**src/rtl/spi_eeprom_slave.sv**
```systemverilog
// SPI mode-0 slave emulating a small serial EEPROM (READ/WRITE/WREN/WRDI/RDSR/WRSR).
// SCK, CS_N and MOSI are oversampled in the CLK_I domain; writes commit through a page buffer.
module spi_eeprom_slave #(
    parameter int unsigned ADDR_W       = 7,
    parameter int unsigned PAGE_BYTES   = 16,
    parameter int unsigned WRITE_CYCLES = 500,
    parameter int unsigned SYNC_STAGES  = 2
) (
    input  logic CLK_I,
    input  logic RST_I,
    input  logic SCK,
    input  logic CS_N,
    input  logic MOSI,
    output logic MISO,
    output logic MISO_OE,
    output logic WIP
);

    localparam int unsigned DEPTH = 2**ADDR_W;
    localparam int unsigned COL_W = $clog2(PAGE_BYTES);
    localparam int unsigned IDX_W = COL_W + 1;
    localparam int unsigned CNT_W = $clog2(WRITE_CYCLES);
    localparam logic [ADDR_W-1:0] PROT_Q = ADDR_W'(DEPTH - DEPTH/4);
    localparam logic [ADDR_W-1:0] PROT_H = ADDR_W'(DEPTH/2);
    localparam logic [7:0] OP_WRSR = 8'h01;
    localparam logic [7:0] OP_WRITE = 8'h02;
    localparam logic [7:0] OP_READ = 8'h03;
    localparam logic [7:0] OP_WRDI = 8'h04;
    localparam logic [7:0] OP_RDSR = 8'h05;
    localparam logic [7:0] OP_WREN = 8'h06;

    typedef enum logic [2:0] {
        S_IDLE, S_CMD, S_ADDR, S_RDATA, S_WDATA, S_WRSR, S_RDSR, S_IGNORE
    } state_t;

    state_t r_state, w_state_nxt;

    logic [SYNC_STAGES-1:0] r_sck_sync, r_cs_sync, r_mosi_sync;
    logic r_sck_prev, r_cs_prev;
    logic [2:0] r_bit_cnt;
    logic [6:0] r_shift;
    logic [7:0] r_tx;
    logic r_miso, r_miso_oe;
    logic [1:0] r_bp, r_bp_pend;
    logic r_wel, r_wip, r_copy_en;
    logic [CNT_W-1:0] r_wip_cnt;
    logic [IDX_W-1:0] r_copy_idx;
    logic r_pend_wren, r_pend_wrdi, r_sr_got, r_is_write;
    logic [ADDR_W-1:0] r_addr;
    logic [PAGE_BYTES-1:0] r_valid;
    logic [7:0] r_buf [PAGE_BYTES];
    logic [7:0] r_mem [DEPTH];

    logic w_sck, w_cs, w_mosi;
    logic w_sck_rise, w_sck_fall, w_cs_rise, w_cs_fall;
    logic w_bit_ev, w_byte_done, w_wr_byte, w_protected, w_copy_we;
    logic [7:0] w_byte, w_status;
    logic [COL_W-1:0] w_col, w_col_nxt, w_copy_col;
    logic [ADDR_W-1:0] w_page_start;

    assign w_sck  = r_sck_sync[SYNC_STAGES-1];
    assign w_cs   = r_cs_sync[SYNC_STAGES-1];
    assign w_mosi = r_mosi_sync[SYNC_STAGES-1];

    assign w_sck_rise = w_sck & ~r_sck_prev;
    assign w_sck_fall = ~w_sck & r_sck_prev;
    assign w_cs_rise  = w_cs & ~r_cs_prev;
    assign w_cs_fall  = ~w_cs & r_cs_prev;

    // CS_N edges take priority over any coincident SCK edge
    assign w_bit_ev    = w_sck_rise && !w_cs_rise && !w_cs_fall && (r_state != S_IDLE);
    assign w_byte_done = w_bit_ev && (r_bit_cnt == 3'd7);
    assign w_byte      = {r_shift, w_mosi};
    assign w_wr_byte   = w_byte_done && (r_state == S_WDATA);
    assign w_status    = {4'b0000, r_bp, r_wel, r_wip};

    assign w_col        = r_addr[COL_W-1:0];
    assign w_col_nxt    = w_col + COL_W'(1);
    assign w_page_start = {r_addr[ADDR_W-1:COL_W], COL_W'(0)};
    assign w_copy_col   = r_copy_idx[COL_W-1:0];
    assign w_copy_we    = r_wip && r_copy_en && (r_copy_idx != IDX_W'(PAGE_BYTES))
                          && r_valid[w_copy_col];

    always_comb begin
        case (r_bp)
            2'b01:   w_protected = (w_page_start >= PROT_Q);
            2'b10:   w_protected = (w_page_start >= PROT_H);
            2'b11:   w_protected = 1'b1;
            default: w_protected = 1'b0;
        endcase
    end

    // Input synchronizers (no reset: they only carry pin state)
    always_ff @(posedge CLK_I) begin
        r_sck_sync  <= {r_sck_sync[SYNC_STAGES-2:0], SCK};
        r_cs_sync   <= {r_cs_sync[SYNC_STAGES-2:0], CS_N};
        r_mosi_sync <= {r_mosi_sync[SYNC_STAGES-2:0], MOSI};
    end

    always_ff @(posedge CLK_I) begin
        if (RST_I) r_state <= S_IDLE;
        else       r_state <= w_state_nxt;
    end

    always_comb begin
        w_state_nxt = r_state;
        if (w_cs_rise) begin
            w_state_nxt = S_IDLE;
        end else if (w_cs_fall) begin
            w_state_nxt = S_CMD;
        end else if (w_byte_done) begin
            case (r_state)
                S_CMD: begin
                    if (r_wip && (w_byte != OP_RDSR)) w_state_nxt = S_IGNORE;
                    else begin
                        case (w_byte)
                            OP_READ:  w_state_nxt = S_ADDR;
                            OP_WRITE: w_state_nxt = r_wel ? S_ADDR : S_IGNORE;
                            OP_RDSR:  w_state_nxt = S_RDSR;
                            OP_WRSR:  w_state_nxt = r_wel ? S_WRSR : S_IGNORE;
                            default:  w_state_nxt = S_IGNORE;
                        endcase
                    end
                end
                S_ADDR:  w_state_nxt = r_is_write ? S_WDATA : S_RDATA;
                default: w_state_nxt = r_state;
            endcase
        end
    end

    always_ff @(posedge CLK_I) begin
        if (RST_I) begin
            // Edge history follows the pins so a held-low CS_N does not restart a frame
            r_sck_prev  <= w_sck;
            r_cs_prev   <= w_cs;
            r_bit_cnt   <= 3'd0;
            r_shift     <= 7'd0;
            r_tx        <= 8'd0;
            r_miso      <= 1'b0;
            r_miso_oe   <= 1'b0;
            r_bp        <= 2'b00;
            r_bp_pend   <= 2'b00;
            r_wel       <= 1'b0;
            r_wip       <= 1'b0;
            r_copy_en   <= 1'b0;
            r_wip_cnt   <= CNT_W'(0);
            r_copy_idx  <= IDX_W'(0);
            r_pend_wren <= 1'b0;
            r_pend_wrdi <= 1'b0;
            r_sr_got    <= 1'b0;
            r_is_write  <= 1'b0;
            r_addr      <= ADDR_W'(0);
            r_valid     <= PAGE_BYTES'(0);
        end else begin
            r_sck_prev <= w_sck;
            r_cs_prev  <= w_cs;
            if (r_wip) begin
                if (r_wip_cnt == CNT_W'(0)) begin
                    r_wip <= 1'b0;
                    r_wel <= 1'b0;
                end else begin
                    r_wip_cnt <= r_wip_cnt - CNT_W'(1);
                end
                if (r_copy_idx != IDX_W'(PAGE_BYTES)) r_copy_idx <= r_copy_idx + IDX_W'(1);
            end
            if (w_cs_rise) begin
                r_miso    <= 1'b0;
                r_miso_oe <= 1'b0;
                if (r_pend_wren) r_wel <= 1'b1;
                if (r_pend_wrdi) r_wel <= 1'b0;
                if (r_state == S_WDATA && r_bit_cnt == 3'd0 && |r_valid) begin
                    if (w_protected) begin
                        r_wel <= 1'b0;
                    end else begin
                        r_wip      <= 1'b1;
                        r_wip_cnt  <= CNT_W'(WRITE_CYCLES - 1);
                        r_copy_idx <= IDX_W'(0);
                        r_copy_en  <= 1'b1;
                    end
                end
                if (r_state == S_WRSR && r_bit_cnt == 3'd0 && r_sr_got) begin
                    r_bp       <= r_bp_pend;
                    r_wip      <= 1'b1;
                    r_wip_cnt  <= CNT_W'(WRITE_CYCLES - 1);
                    r_copy_idx <= IDX_W'(0);
                    r_copy_en  <= 1'b0;
                end
            end else if (w_cs_fall) begin
                r_miso      <= 1'b0;
                r_miso_oe   <= 1'b1;
                r_bit_cnt   <= 3'd0;
                r_pend_wren <= 1'b0;
                r_pend_wrdi <= 1'b0;
                r_sr_got    <= 1'b0;
            end else if (w_bit_ev) begin
                r_shift   <= w_byte[6:0];
                r_bit_cnt <= r_bit_cnt + 3'd1;
                if (w_byte_done) begin
                    case (r_state)
                        S_CMD: begin
                            r_is_write <= (w_byte == OP_WRITE);
                            if (!r_wip && w_byte == OP_WREN) r_pend_wren <= 1'b1;
                            if (!r_wip && w_byte == OP_WRDI) r_pend_wrdi <= 1'b1;
                        end
                        S_ADDR: begin
                            r_addr <= w_byte[ADDR_W-1:0];
                            if (r_is_write) r_valid <= PAGE_BYTES'(0);
                        end
                        S_WDATA: begin
                            r_valid[w_col] <= 1'b1;
                            r_addr <= {r_addr[ADDR_W-1:COL_W], w_col_nxt};
                        end
                        S_WRSR: begin
                            if (!r_sr_got) begin
                                r_sr_got  <= 1'b1;
                                r_bp_pend <= w_byte[3:2];
                            end
                        end
                        default: ;
                    endcase
                end
            end else if (w_sck_fall && r_state != S_IDLE) begin
                // Byte boundary loads a fresh byte; otherwise keep shifting MSB first
                if (r_state == S_RDATA && r_bit_cnt == 3'd0) begin
                    r_miso <= r_mem[r_addr][7];
                    r_tx   <= {r_mem[r_addr][6:0], 1'b0};
                    r_addr <= r_addr + ADDR_W'(1);
                end else if (r_state == S_RDSR && r_bit_cnt == 3'd0) begin
                    r_miso <= w_status[7];
                    r_tx   <= {w_status[6:0], 1'b0};
                end else if (r_state == S_RDATA || r_state == S_RDSR) begin
                    r_miso <= r_tx[7];
                    r_tx   <= {r_tx[6:0], 1'b0};
                end else begin
                    r_miso <= 1'b0;
                end
            end
        end
    end

    always_ff @(posedge CLK_I) begin
        if (!RST_I && w_wr_byte) r_buf[w_col] <= w_byte;
    end

    // Page commit: one buffered byte per cycle while WIP is high
    always_ff @(posedge CLK_I) begin
        if (!RST_I && w_copy_we) r_mem[{r_addr[ADDR_W-1:COL_W], w_copy_col}] <= r_buf[w_copy_col];
    end

    assign MISO    = r_miso;
    assign MISO_OE = r_miso_oe;
    assign WIP     = r_wip;

endmodule
```
**config.mk**
```make
export PLATFORM = ihp-sg13g2
export DESIGN_NAME = spi_eeprom_slave
export DESIGN_NICKNAME = d
export VERILOG_FILES = /design/src/rtl/spi_eeprom_slave.sv
export SDC_FILE = /design/constraint.sdc
export NUM_CORES = 1
export LEC_CHECK = 0
export BUFFER_PORTS_ARGS = -buffer_cell sg13g2_buf_2
export CAP_MARGIN = 15
export CORE_ASPECT_RATIO = 1.4
export CORE_UTILIZATION = 45
export DETAILED_ROUTE_END_ITERATION = 12
export HOLD_SLACK_MARGIN = 0.12
export PLACE_DENSITY = 0.72
export SYNTH_ARGS = -nofsm -noshare
export SYNTH_HDL_FRONTEND = slang
export SYNTH_SLANG_ARGS = --single-unit
```
**constraint.sdc**
```tcl
create_clock -name CLK_I -period 2.3 [get_ports CLK_I]
set_input_delay 0.46 -clock CLK_I [delete_from_list [all_inputs] [get_ports CLK_I]]
set_output_delay 0.46 -clock CLK_I [all_outputs]
set_load 0.02 [all_outputs]
```
* Word-level counts from Yosys, hierarchy flattened
Memories as Yosys holds them, arrays and structs flattened. A register that Yosys moved wholly into a read port is not among the register bits.
Cells that the tools add are included.
** Storage, ports and cells
- Register bits :: 79
- RAM bits :: 1152
- Bits of input ports :: 5
- Memories kept :: 2
** Memory list
- r_mem :: words 128, bits a word 8, read ports 1, clocked after memory_dff 0, write ports 1, RTL line 52 : logic [7:0] r_mem [DEPTH];
- r_buf :: words 16, bits a word 8, read ports 1, clocked after memory_dff 1, write ports 1, RTL line 51 : logic [7:0] r_buf [PAGE_BYTES];
** Operators by class
- $add $sub $neg :: 5
- Order comparisons :: 5
- Equal/unequal tests :: 24
- Mux-type cells :: 75
- Bitwise gates (word level) :: 13
- Reduce and logical (&&, ||, !) cells :: 61
** Operators by type and width (count)
- $mux 9 :: 6
- $mux 1 :: 41
- $pmux 16 s2 :: 1
- $mux 5 :: 6
- $mux 7 :: 4
- $eq 8x3->1 const B :: 3
- $mux 8 :: 3
- $reduce_bool 2->1 :: 11
- $logic_and 1x1->1 :: 21
- $reduce_and 5->1 :: 4
- $reduce_and 6->1 :: 3
- $eq 8x2->1 const B :: 2
- $mux 16 :: 1
- $or 16x16->16 :: 1
- $reduce_or 16->1 :: 1
- $mux 3 :: 5
- $ge 7x7->1 const B :: 2
- $pmux 7 s2 :: 1
- $eq 3x3->1 const B :: 4
- $pmux 3 s4 :: 1
- $lt 4x5->1 const B :: 2
- $reduce_and 2->1 :: 5
- $logic_not 9->1 :: 1
- $reduce_bool 3->1 :: 3
- 32 further kinds :: 51

* Depth between registers and ports, before layout
Gate-level depths: netlist of the first run.
- Word-level depth :: 11
- Gate-level depth with buffers :: 14

* Least setup slack after synthesis of the first run
No wires, ideal clock.
- Path kind :: input to register
- Start point :: input RST_I
- End point :: memory r_mem[7][7]
- Library setup time :: 0.123 ns
- Arrival time :: 1.503 ns
- Setup slack :: 0.674 ns
- Cell stages on the path :: 10
- Path buffers :: 4
- Cells stage by stage :: buf_1 inv_1 nand4_1 a221oi_1 buf_8 buf_16 and3_1 and2_1 buf_8 mux2_1
** Between the ends
- Word-level cells in the longest chain between the ends :: 4
** RTL lines
- from (decl) :: RTL line 10 : input logic RST_I,
- $logic_not 1->1 :: RTL line 247 : if (!RST_I && w_copy_we) r_mem[{r_addr[ADDR_W-1:COL_W], w_copy_col}] <= r_buf[w_copy_col];
- $logic_and 1x1->1 :: RTL line 247
- $mux 1 :: RTL line 247
- $mux 1 (not written as such) :: RTL line 247
- to (decl) :: RTL line 52
No other way between the ends.

* Worst setup path after layout of the first run
- Start point :: register r_addr[0]
- End point :: register r_tx[1]
** Between the ends
- Word-level cells in the longest chain between the ends :: 2
** RTL lines
- from (decl) :: RTL line 49 : logic [ADDR_W-1:0] r_addr;
- from (signal assigned) :: RTL line 206 : r_addr <= w_byte[ADDR_W-1:0];
- from (signal assigned) :: RTL line 211 : r_addr <= {r_addr[ADDR_W-1:COL_W], w_col_nxt};
- from (signal assigned) :: RTL line 227 : r_addr <= r_addr + ADDR_W'(1);
- $mem_v2 128x8
- $mux 8 :: RTL line 224 : if (r_state == S_RDATA && r_bit_cnt == 3'd0) begin
- to (signal assigned) :: RTL line 226 : r_tx <= {r_mem[r_addr][6:0], 1'b0};
- to (signal assigned) :: RTL line 230 : r_tx <= {w_status[6:0], 1'b0};
- to (signal assigned) :: RTL line 233 : r_tx <= {r_tx[6:0], 1'b0};
- to (decl) :: RTL line 42 : logic [7:0] r_tx;
No other way between the ends.
A chain may end at the register's enable or synchronous reset.

==> results.yml, run 1 <==
grt:
  grt_remaining_overflow: 0
  grt_pass1_vias: 44000
  grt_antenna_before_repair: 1
  grt_max_degree: 17
  gr-usage-all-layers_pct: 10.5
  grt_pass1_wl_mm: 348
timing:
  drv_slew: 0
  min_period_over_period_pct: 96.6
  fin_setup_tns_ns: 0
  fin_ws_ns: 0.0775
  timing.fmax_mhz: 450
  fin_skew_ns: 0.0207
  setup_viol: 0
  hold_viol: 0
  max_slew_margin_pct: 73.7
  rsz0062_at_grt: "no"
  tightest_slew_ns: 0.659
  fin_crit_ns: 2.22
  drv_fanout: 1
clock_tree:
  htree_levels: 5
  insertion_delay_ns: 0.44
  clock_path_buffers: 4
  cts.reportedPaths.clkPinSlew_ns: 0.02
  cts-root-buf: "buf_16"
  cts_sinks: 1230
  numCtsBuffers: 203
  cts_tree: "built"
placement:
  place_ws_ns: 0.0374
  dp.cells: 6927
  gp_congestion: 0.512
  io_buffers: 7
  post-dp-hpwl_mm: 184
synthesis:
  synth_seq_cells: 1230
  yosysTopAreaCell: "dfrbpq_1"
  synth_most_common_cell: "dfrbpq_1"
  synth_area_um2: 112000
  synth_cell_type_count: 39
  synthCells: 5406
  synth_top_flop_cell: "dfrbpq_1"
  ys_seq_area_share_pct: 53.6
  syn_avg_cell_area_um2: 20.8
  yosysWarningCount: 1
  synth_area_leaders: "dfrbpq_1 54%, o21ai_1 8.4%, mux4_1 7.0%"
  synth_top_area_share_pct: 53.6
  synth_commonest_cells: "1230 x dfrbpq_1, 1077 x nand2_1, 1044 x o21ai_1"
layout:
  num_antenna_cells: 0
  final_nets: 7149
  area_growth_pct: 13.3
  layout-drive-gt1-share_pct: 8.73
  num-fill-cells: 13288
  finalNonFillerCells: 7149
die:
  rows: 156
  die_y_um: 627
  die_area_um2: 287000
  die_w_um: 458
  coreArea_um2: 249000
  taps: 0
  io_pins: 8
  start_util_pct: 45.2
routing:
  vias: 46017
  first_iter_violations: 3621
  maxUsedRoutingLayer: "Metal5"
  routed_wl_mm: 238
  routed-wl-metal4_mm: 21.3
  metal3_length_mm: 89.8
  drtPass1Iterations: 5
  ant_nets: 0
  vias_per_cell: 6.44
  remaining_drc_errors: 0
  wl_per_cell_um: 33.4
  wl_metal2_mm: 127
status:
  violations: "fanout limit"
  status: "complete, but fails checks"
power:
  p_leak_nw: 8400
  switching_share_pct: 14.1
  power_mw: 49.2
  pwr-share-clk_pct: 40.4
  power_density_nw_per_um2: 386
  power_switching_mw: 6.94
  p_int_mw: 42.2
  power_frac_seq_pct: 59.0
  ir_drop_uv: 11100
  comb_power_share_pct: 0.6
flow_run:
  maxCapViolations: 0
worst_setup_path:
  cpPeakStageDelay_ns: 0.37
  cp-end-kind: "flop"
  worstSetupStartpointType: "flop"
  arrival_ns: 2.51
  crit_chain: "buf_4 > buf_1 > nand3b_1 > a21oi_1 > nor4_2 > a21oi_1 > buf_1 > a22oi_1 > a21o_1 > o21ai_1"
  cp.required_ns: 2.58
  cp_slowest_cell: "nand3b_1"
  cp_max_fo: 6
  path_class: "reg2reg"
  path_delay_family: "buffers and inverters"
  path_buf_inv: 3
min_path:
  hold_class: "reg2reg"
-- what timing repair did --
item,CTS,global route
setup endpoints to repair,0,185
hold buffers,3,0
setup buffers,0,9
hold endpoints to repair,3,0
resized for setup,0,9
-- registers in the layout, summed over array words and instances (netlist names), 2 cells and up --
register / cells
r_bp_pend: 2
r_state: 3
r_tx: 7
r_valid: 16
r_sck_sync: 2
r_bp: 2
r_addr: 7
r_bit_cnt: 3
r_wip_cnt: 9
r_shift: 7
r_copy_idx: 5
r_mem: 1024
r_mosi_sync: 2
r_buf: 128
r_cs_sync: 2
-- power by group through the flow --
stage               Combinational [mW]  Sequential (mW)  Clock, mW
floorplan                        0.236             29.2          0
global placement                 0.246             29.2          0
detailed placement               0.247             29.2          0
CTS                              0.251             29.0       19.9
global route                     0.347             29.0       20.7
finish                           0.299             29.0       19.9
-- layout by cell type (no fill, tap or decap), types with 9 or more instances in the layout --
cell,n
a21o_1,22
a21oi_1,99
a221oi_1,39
a22oi_1,112
and2_1,34
and3_1,18
buf_1,622
buf_16,211
buf_2,195
buf_4,74
buf_8,70
dfrbpq_1,1230
inv_1,19
mux2_1,317
mux4_1,208
nand2_1,1077
nand2_2,42
nand2b_1,37
nand3_1,149
nand3b_1,9
nand4_1,57
nor2_1,95
nor2b_1,31
nor3_1,26
nor4_1,17
o21ai_1,1044
or2_1,9
tiehi,1230
-- per-stage QoR --
step / cell area (um2) / util [%] / hold slack, ns
floorplan: 121000 / - / 0.184
global placement: 118000 / 47.3 / 0.191
detailed placement: 118000 / 47.3 / 0.185
CTS: 127000 / 51.2 / 0.171
global route: 127000 / 51.2 / 0.178
finish: 127000 / 51.2 / 0.197
-- routing by layer --
| metal | up-vias | GRT usage [%] |
|---|---|---|
| Metal2 | 21721 | 27.5 |
| Metal4 | 56 | 1.42 |
| Metal5 | - | 0.0189 |
| Metal1 | 22324 | - |
| Metal3 | 1916 | 14.3 |
-- cell type report --
class | count | area, um2 | share of cell area (%)
tie | 1230 | 8930 | 7.00
clock buffer | 209 | 9480 | 7.44
multi-input combinational | 3489 | 39500 | 31.0
clock inverter | 1 | 7.26 | 0.00569
sequential | 1230 | 60300 | 47.3
inverter | 24 | 140 | 0.110
timing repair buffer | 966 | 9150 | 7.18
-- final timing paths --
path / from / depth (start not counted) / to / slack [ns]
worst max register to register: r_addr[0] / 10 / r_tx[1] / 0.08
worst max-delay path: r_addr[0] / 10 / r_tx[1] / 0.08
worst min-delay path: r_mosi_sync[0] / 0 / r_mosi_sync[1] / 0.20
worst min register to register: r_mosi_sync[0] / 0 / r_mosi_sync[1] / 0.20
-- kinds of logic after synthesis --
family | count (synthesis) | share of synthesized area [%]
and+or+nand+nor | 1635 | 11.7
other | 1 | 0.00645
AOI/OAI and AO/OA | 1318 | 11.1
buffers and inverters | 686 | 11.3
DFF | 1230 | 53.6
muxes | 525 | 12.2
xor gates and xnor gates | 11 | 0.142
-- worst register-to-register path, stage delays in order (launching register included) --
cell and delay [ns]:
dfrbpq_1 0.30, buf_4 0.20, buf_1 0.32, nand3b_1 0.37, a21oi_1 0.16, nor4_2 0.10
a21oi_1 0.08, buf_1 0.14, a22oi_1 0.19, a21o_1 0.17, o21ai_1 0.05
(Power assumes the default switching activity.)
==> inputs of run 2 (changes only) <==
==> constraint.sdc (replaced) <==
create_clock -name CLK_I -period 2.6 [get_ports CLK_I]
set_input_delay 0.13 -clock CLK_I [delete_from_list [all_inputs] [get_ports CLK_I]]
set_output_delay 0.13 -clock CLK_I [all_outputs]
set_load 0.02 [all_outputs]
==> run 2 against run 1 <==
The flow still finishes with violations (fanout limit). Utilization is 0.72 points lower. Clock skew is 0.0024 ns lower. Design area is 1.4% lower. Register-to-register slack better by 0.12 ns. Clock power is 12% lower. Maximum frequency is 7.3% lower. Hold slack worse by 0.0010 ns. Sequential cell count stayed put. Worst setup slack better by 0.12 ns. Critical endpoint unchanged. Highest routed layer unchanged.
==> results.yml, run 2 (synthesized netlist as in run 1, its figures left out) <==
status:
  status: "complete, but fails checks"
  violations: "fanout limit"
layout:
  area_growth_pct: 11.7
  final_cell_mix: "1230 x tiehi, 1229 x dfrbpq_1, 1077 x nand2_1, 1044 x o21ai_1, 670 x buf_1"
  num_antenna_cells: 0
  layout-drive-gt1-share_pct: 6.70
  final_nets: 7055
  final_area_um2: 126000
  largest_reg_flops: 1024
  final_common_cell: "tiehi"
die:
  rows: 156
  taps: 0
  die_w_um: 458
  die_y_um: 627
  start_util_pct: 45.2
  coreArea_um2: 249000
  io_pins: 8
  die_area_um2: 287000
worst_setup_path:
  worstSetupStartpointType: "flop"
  cp.required_ns: 2.90
  cp_max_fo: 8
  path_class: "reg2reg"
  cp-end-kind: "flop"
  arrival_ns: 2.70
clock_tree:
  cts-root-buf: "buf_16"
  cts.reportedPaths.clkPinSlew_ns: 0.03
  clock_path_buffers: 4
  numCtsBuffers: 203
  insertion_delay_ns: 0.44
  htree_levels: 5
  cts_sinks: 1230
  cts_tree: "built"
  cts_setup_buffers: 0
grt:
  grt_antenna_before_repair: 2
  grt_pass1_vias: 43765
  gr-usage-all-layers_pct: 10.5
  grt_pass1_wl_mm: 348
  grt_remaining_overflow: 0
  grt_max_degree: 17
routing:
  ant_nets: 0
  vias_per_cell: 6.53
  first_iter_violations: 3854
  vias: 46055
  wl_per_cell_um: 33.7
  routed_wl_mm: 238
  remaining_drc_errors: 0
  drtPass1Iterations: 5
timing:
  drv_fanout: 1
  min_period_over_period_pct: 92.2
  timing.fmax_mhz: 417
  max_slew_margin_pct: 74.4
  fin_crit_ns: 2.40
  setup_viol: 0
  hold_viol: 0
  tightest_slew_ns: 0.642
  rsz0062_at_grt: "no"
  drv_slew: 0
  fin_skew_ns: 0.0183
  fin_setup_tns_ns: 0
placement:
  post-dp-hpwl_mm: 182
  io_buffers: 7
  gp_congestion: 0.488
  placed_area_um2: 116000
power:
  p_leak_nw: 8470
  ir_drop_uv: 9130
  power_density_nw_per_um2: 346
  power_mw: 43.5
flow_run:
  maxCapViolations: 0
min_path:
  hold_class: "reg2reg"
run 2: cell types whose count changed in the layout (fill, tap and decap cells not counted), moves of 2 or more:
cell / delta
buf_2: -64
buf_1: +48
dlygate4sd3_1: +4
buf_8: -38
buf_4: -42
and2_1: +2
buf_16: -2
and2_2: -2
run 2: layout make-up:
| cell class | count | area (um2) |
|---|---|---|
| tie cells | 1230 | 8930 |
| multi-input cells | 3489 | 39500 |
| fillers | 13401 | 123000 |
| repair buffers | 872 | 7380 |
| clock buffers | 209 | 9480 |
| inverters | 24 | 140 |
| flip-flops and latches | 1230 | 60300 |
| clock inverters | 1 | 7.26 |
run 2: per-layer routing:
layer   GRT usage [%]  wire length [um]  vias to the layer above
Metal1              -                 -                    22128
Metal2           27.8            126000                    21846
Metal3           14.4             90700                     2062
Metal4          0.971             20800                       19
Metal5         0.0118               267                        -
run 2: stage by stage:
stage / setup WS, ns / cells / util, % / hold slack, ns
finish: 0.202 / 7055 / 50.5 / 0.196
global route: 0.0488 / 7055 / 50.5 / 0.208
CTS: 0.101 / 7055 / 50.5 / 0.201
detailed placement: 0.111 / 6838 / 46.7 / 0.188
global placement: 0.112 / 6838 / 46.7 / 0.190
floorplan: 0.999 / 6635 / - / 0.162
run 2: timing repair:
action,4_1_cts,5_1_grt
hold buffers,7,0
gates resized for setup,0,1
hold endpoints to repair,33,0
setup endpoints to repair,0,2
run 2: worst paths after layout:
check | cells after the start | to | start | slack (ns)
worst max register to register | 9 | r_tx[1] | r_addr[3] | 0.20
worst max-delay path | 9 | r_tx[1] | r_addr[3] | 0.20
worst min register to register | 0 | r_mosi_sync[1] | r_mosi_sync[0] | 0.20
worst min-delay path | 0 | r_mosi_sync[1] | r_mosi_sync[0] | 0.20
run 2: report_power, final:
group          internal (mW)  switching [mW]
Combinational         0.0176           0.249
Clock                   11.7            5.87
Sequential              25.6         0.00545
Total                   37.4            6.13
run 2: critical path, stage by stage, from the launching register on:
cell and delay, ns:
dfrbpq_1 0.31, buf_2 0.18, and2_1 0.28, buf_1 0.27, buf_1 0.20, a22oi_1 0.33
nand4_1 0.26, a22oi_1 0.23, a21o_1 0.16, o21ai_1 0.04
==> inputs of run 3 (changes only) <==
--- a/config.mk
+++ b/config.mk
@@ -8,10 +8,11 @@
 export BUFFER_PORTS_ARGS = -buffer_cell sg13g2_buf_2
 export CAP_MARGIN = 15
 export CORE_ASPECT_RATIO = 1.4
-export CORE_UTILIZATION = 45
+export CORE_UTILIZATION = 40
 export DETAILED_ROUTE_END_ITERATION = 12
 export HOLD_SLACK_MARGIN = 0.12
-export PLACE_DENSITY = 0.72
+export PLACE_DENSITY = 0.66
+export SKIP_CTS_REPAIR_TIMING = 1
 export SYNTH_ARGS = -nofsm -noshare
 export SYNTH_HDL_FRONTEND = slang
 export SYNTH_SLANG_ARGS = --single-unit
==> run 3 against run 2 <==
The run still ends with fanout limit unresolved. Utilization fell by 5.3 points. Design area up 0.41%. Die area rose by 12%. Non-clock buffer count up 8. Critical path depth did not move. Register-to-register slack got worse by 0.098 ns. Sequential cell count is the same. Via count down 1.1%. Largest power group unchanged.
==> results.yml, run 3 (synthesized netlist as in run 1, its figures left out) <==
worst_setup_path:
  timing.rr.start: "r_addr[3]"
  crit_chain: "buf_2 > nor2b_2 > and2_1 > buf_4 > buf_1 > a221oi_1 > a221oi_1 > nor4_1 > o21ai_1"
  cpPeakStageDelay_ns: 0.37
  r2r_end: "r_tx[2]"
  cp-end-kind: "flop"
  cpMostUsedCell: "a221oi_1"
  path_class: "reg2reg"
  arrival_ns: 2.79
  cp_max_fo: 8
  cp.required_ns: 2.89
  crit_start: "r_addr[3]"
  r2r_cells: 9
  r2r_setup_slack_ns: 0.10
  cp_slowest_cell: "and2_1"
  worstSetupStartpointType: "flop"
clock_tree:
  clock_path_buffers: 4
  cts_sinks: 1230
  htree_levels: 5
  numCtsBuffers: 203
  cts_tree: "built"
  cts.reportedPaths.clkPinSlew_ns: 0.03
  cts-root-buf: "buf_16"
  insertion_delay_ns: 0.44
routing:
  wl_per_cell_um: 34.4
  routed_wl_mm: 243
  first_iter_violations: 3421
  remaining_drc_errors: 0
  vias: 45558
  ant_nets: 0
  vias_per_cell: 6.44
  drtPass1Iterations: 5
placement:
  dp.cells: 6843
  gp_congestion: 0.489
  io_buffers: 7
  post-dp-hpwl_mm: 186
grt:
  grt_antenna_before_repair: 4
  gr-usage-all-layers_pct: 9.55
  grt_pass1_vias: 43849
  grt_pass1_wl_mm: 349
  grt_remaining_overflow: 0
  grt_max_degree: 17
die:
  rows: 165
  die_area_um2: 320000
  die_w_um: 483
  start_util_pct: 40.3
  die_y_um: 662
  taps: 0
  io_pins: 8
  coreArea_um2: 279000
power:
  power_mw: 43.6
  power_frac_seq_pct: 58.9
  power_density_nw_per_um2: 345
  ir_drop_uv: 9410
  power_switching_mw: 6.19
  p_leak_nw: 10300
  switching_share_pct: 14.2
  comb_power_share_pct: 0.6
  p_int_mw: 37.4
  pwr-share-clk_pct: 40.5
timing:
  hold_viol: 0
  fin_skew_ns: 0.0249
  fin_setup_tns_ns: 0
  setup_viol: 0
  tightest_slew_ns: 0.706
  min_period_over_period_pct: 96.0
  drv_fanout: 2
  rsz0062_at_grt: "no"
  max_slew_margin_pct: 71.8
  fin_crit_ns: 2.50
  drv_slew: 0
  timing.fmax_mhz: 401
min_path:
  hold_class: "reg2reg"
  min_from: "r_cs_sync[0]"
  min_to: "r_cs_sync[1]"
  hold_depth: 0
status:
  status: "complete, but fails checks"
  violations: "fanout limit"
layout:
  final_cell_mix: "1230 x dfrbpq_1, 1230 x tiehi, 1077 x nand2_1, 1044 x o21ai_1, 617 x buf_1"
  area_growth_pct: 12.2
  layout-drive-gt1-share_pct: 7.60
  finalNonFillerCells: 7069
  final_nets: 7063
  largest_reg_flops: 1024
flow_run:
  maxCapViolations: 0
## run 3: cell count changes in the layout (fill, tap and decap cells not counted), sizes merged
cell and change:
antennanp +6, buf +8
## run 3: worst max path at each step
stage                         to  slack (ns)  cells past startpoint
finish                   r_tx[2]        0.10                      9
global route        r_mem[61][7]        0.01                     13
CTS                      r_tx[6]        0.02                     11
detailed placement       r_tx[6]        0.02                     11
global placement         r_tx[2]        0.05                      9
floorplan            r_mem[7][7]         1.0                     12
## run 3: power groups by stage
| stage | Sequential [mW] | Clock (mW) | Combinational (mW) |
|---|---|---|---|
| after CTS | 25.6 | 17.7 | 0.219 |
| after global routing | 25.6 | 18.3 | 0.308 |
| final | 25.6 | 17.6 | 0.265 |
| after detailed placement | 25.9 | 0 | 0.218 |
| after global placement | 25.9 | 0 | 0.218 |
| after floorplan | 25.8 | 0 | 0.209 |
## run 3: worst max-delay path, delay by kind of cell, from the launching register on
| kind | cells | cell delay, ns |
|---|---|---|
| flip-flops | 1 | 0.30 |
| AND/OR/NAND/NOR | 3 | 0.84 |
| AO/OA/AOI/OAI | 3 | 0.59 |
| buffers and inverters | 3 | 0.62 |
## run 3: layout make-up
class                           instances  area [um2]
Antenna cell                            6        32.7
Clock buffer                          209        9480
Clock inverter                          1        7.26
Fill cell                           15976      153000
Inverter                               24         140
Multi-Input combinational cell       3489       39500
Sequential cell                      1230       60300
Tie cell                             1230        8930
Timing Repair Buffer                  880        7850
## run 3: routing by layer
layer	share of wire (%)	wire length [um]	track usage, %	vias to the layer above
Metal1	-	-	-	22141
Metal2	54	132000	25.5	21817
Metal3	39	94000	13.2	1575
Metal4	6.7	16300	0.715	25
Metal5	0.16	390	0.0221	-
## run 3: per-stage QoR
stage                     area [um2]  setup WS, ns  hold slack (ns)  util [%]
final                         126000         0.104            0.197      45.2
after CTS                     126000        0.0151           -0.306      45.1
after detailed placement      116000        0.0168            0.186      41.7
after global routing          126000        0.0126            0.159      45.2
after floorplan               121000         0.999            0.162         -
after global placement        116000        0.0495            0.193      41.7
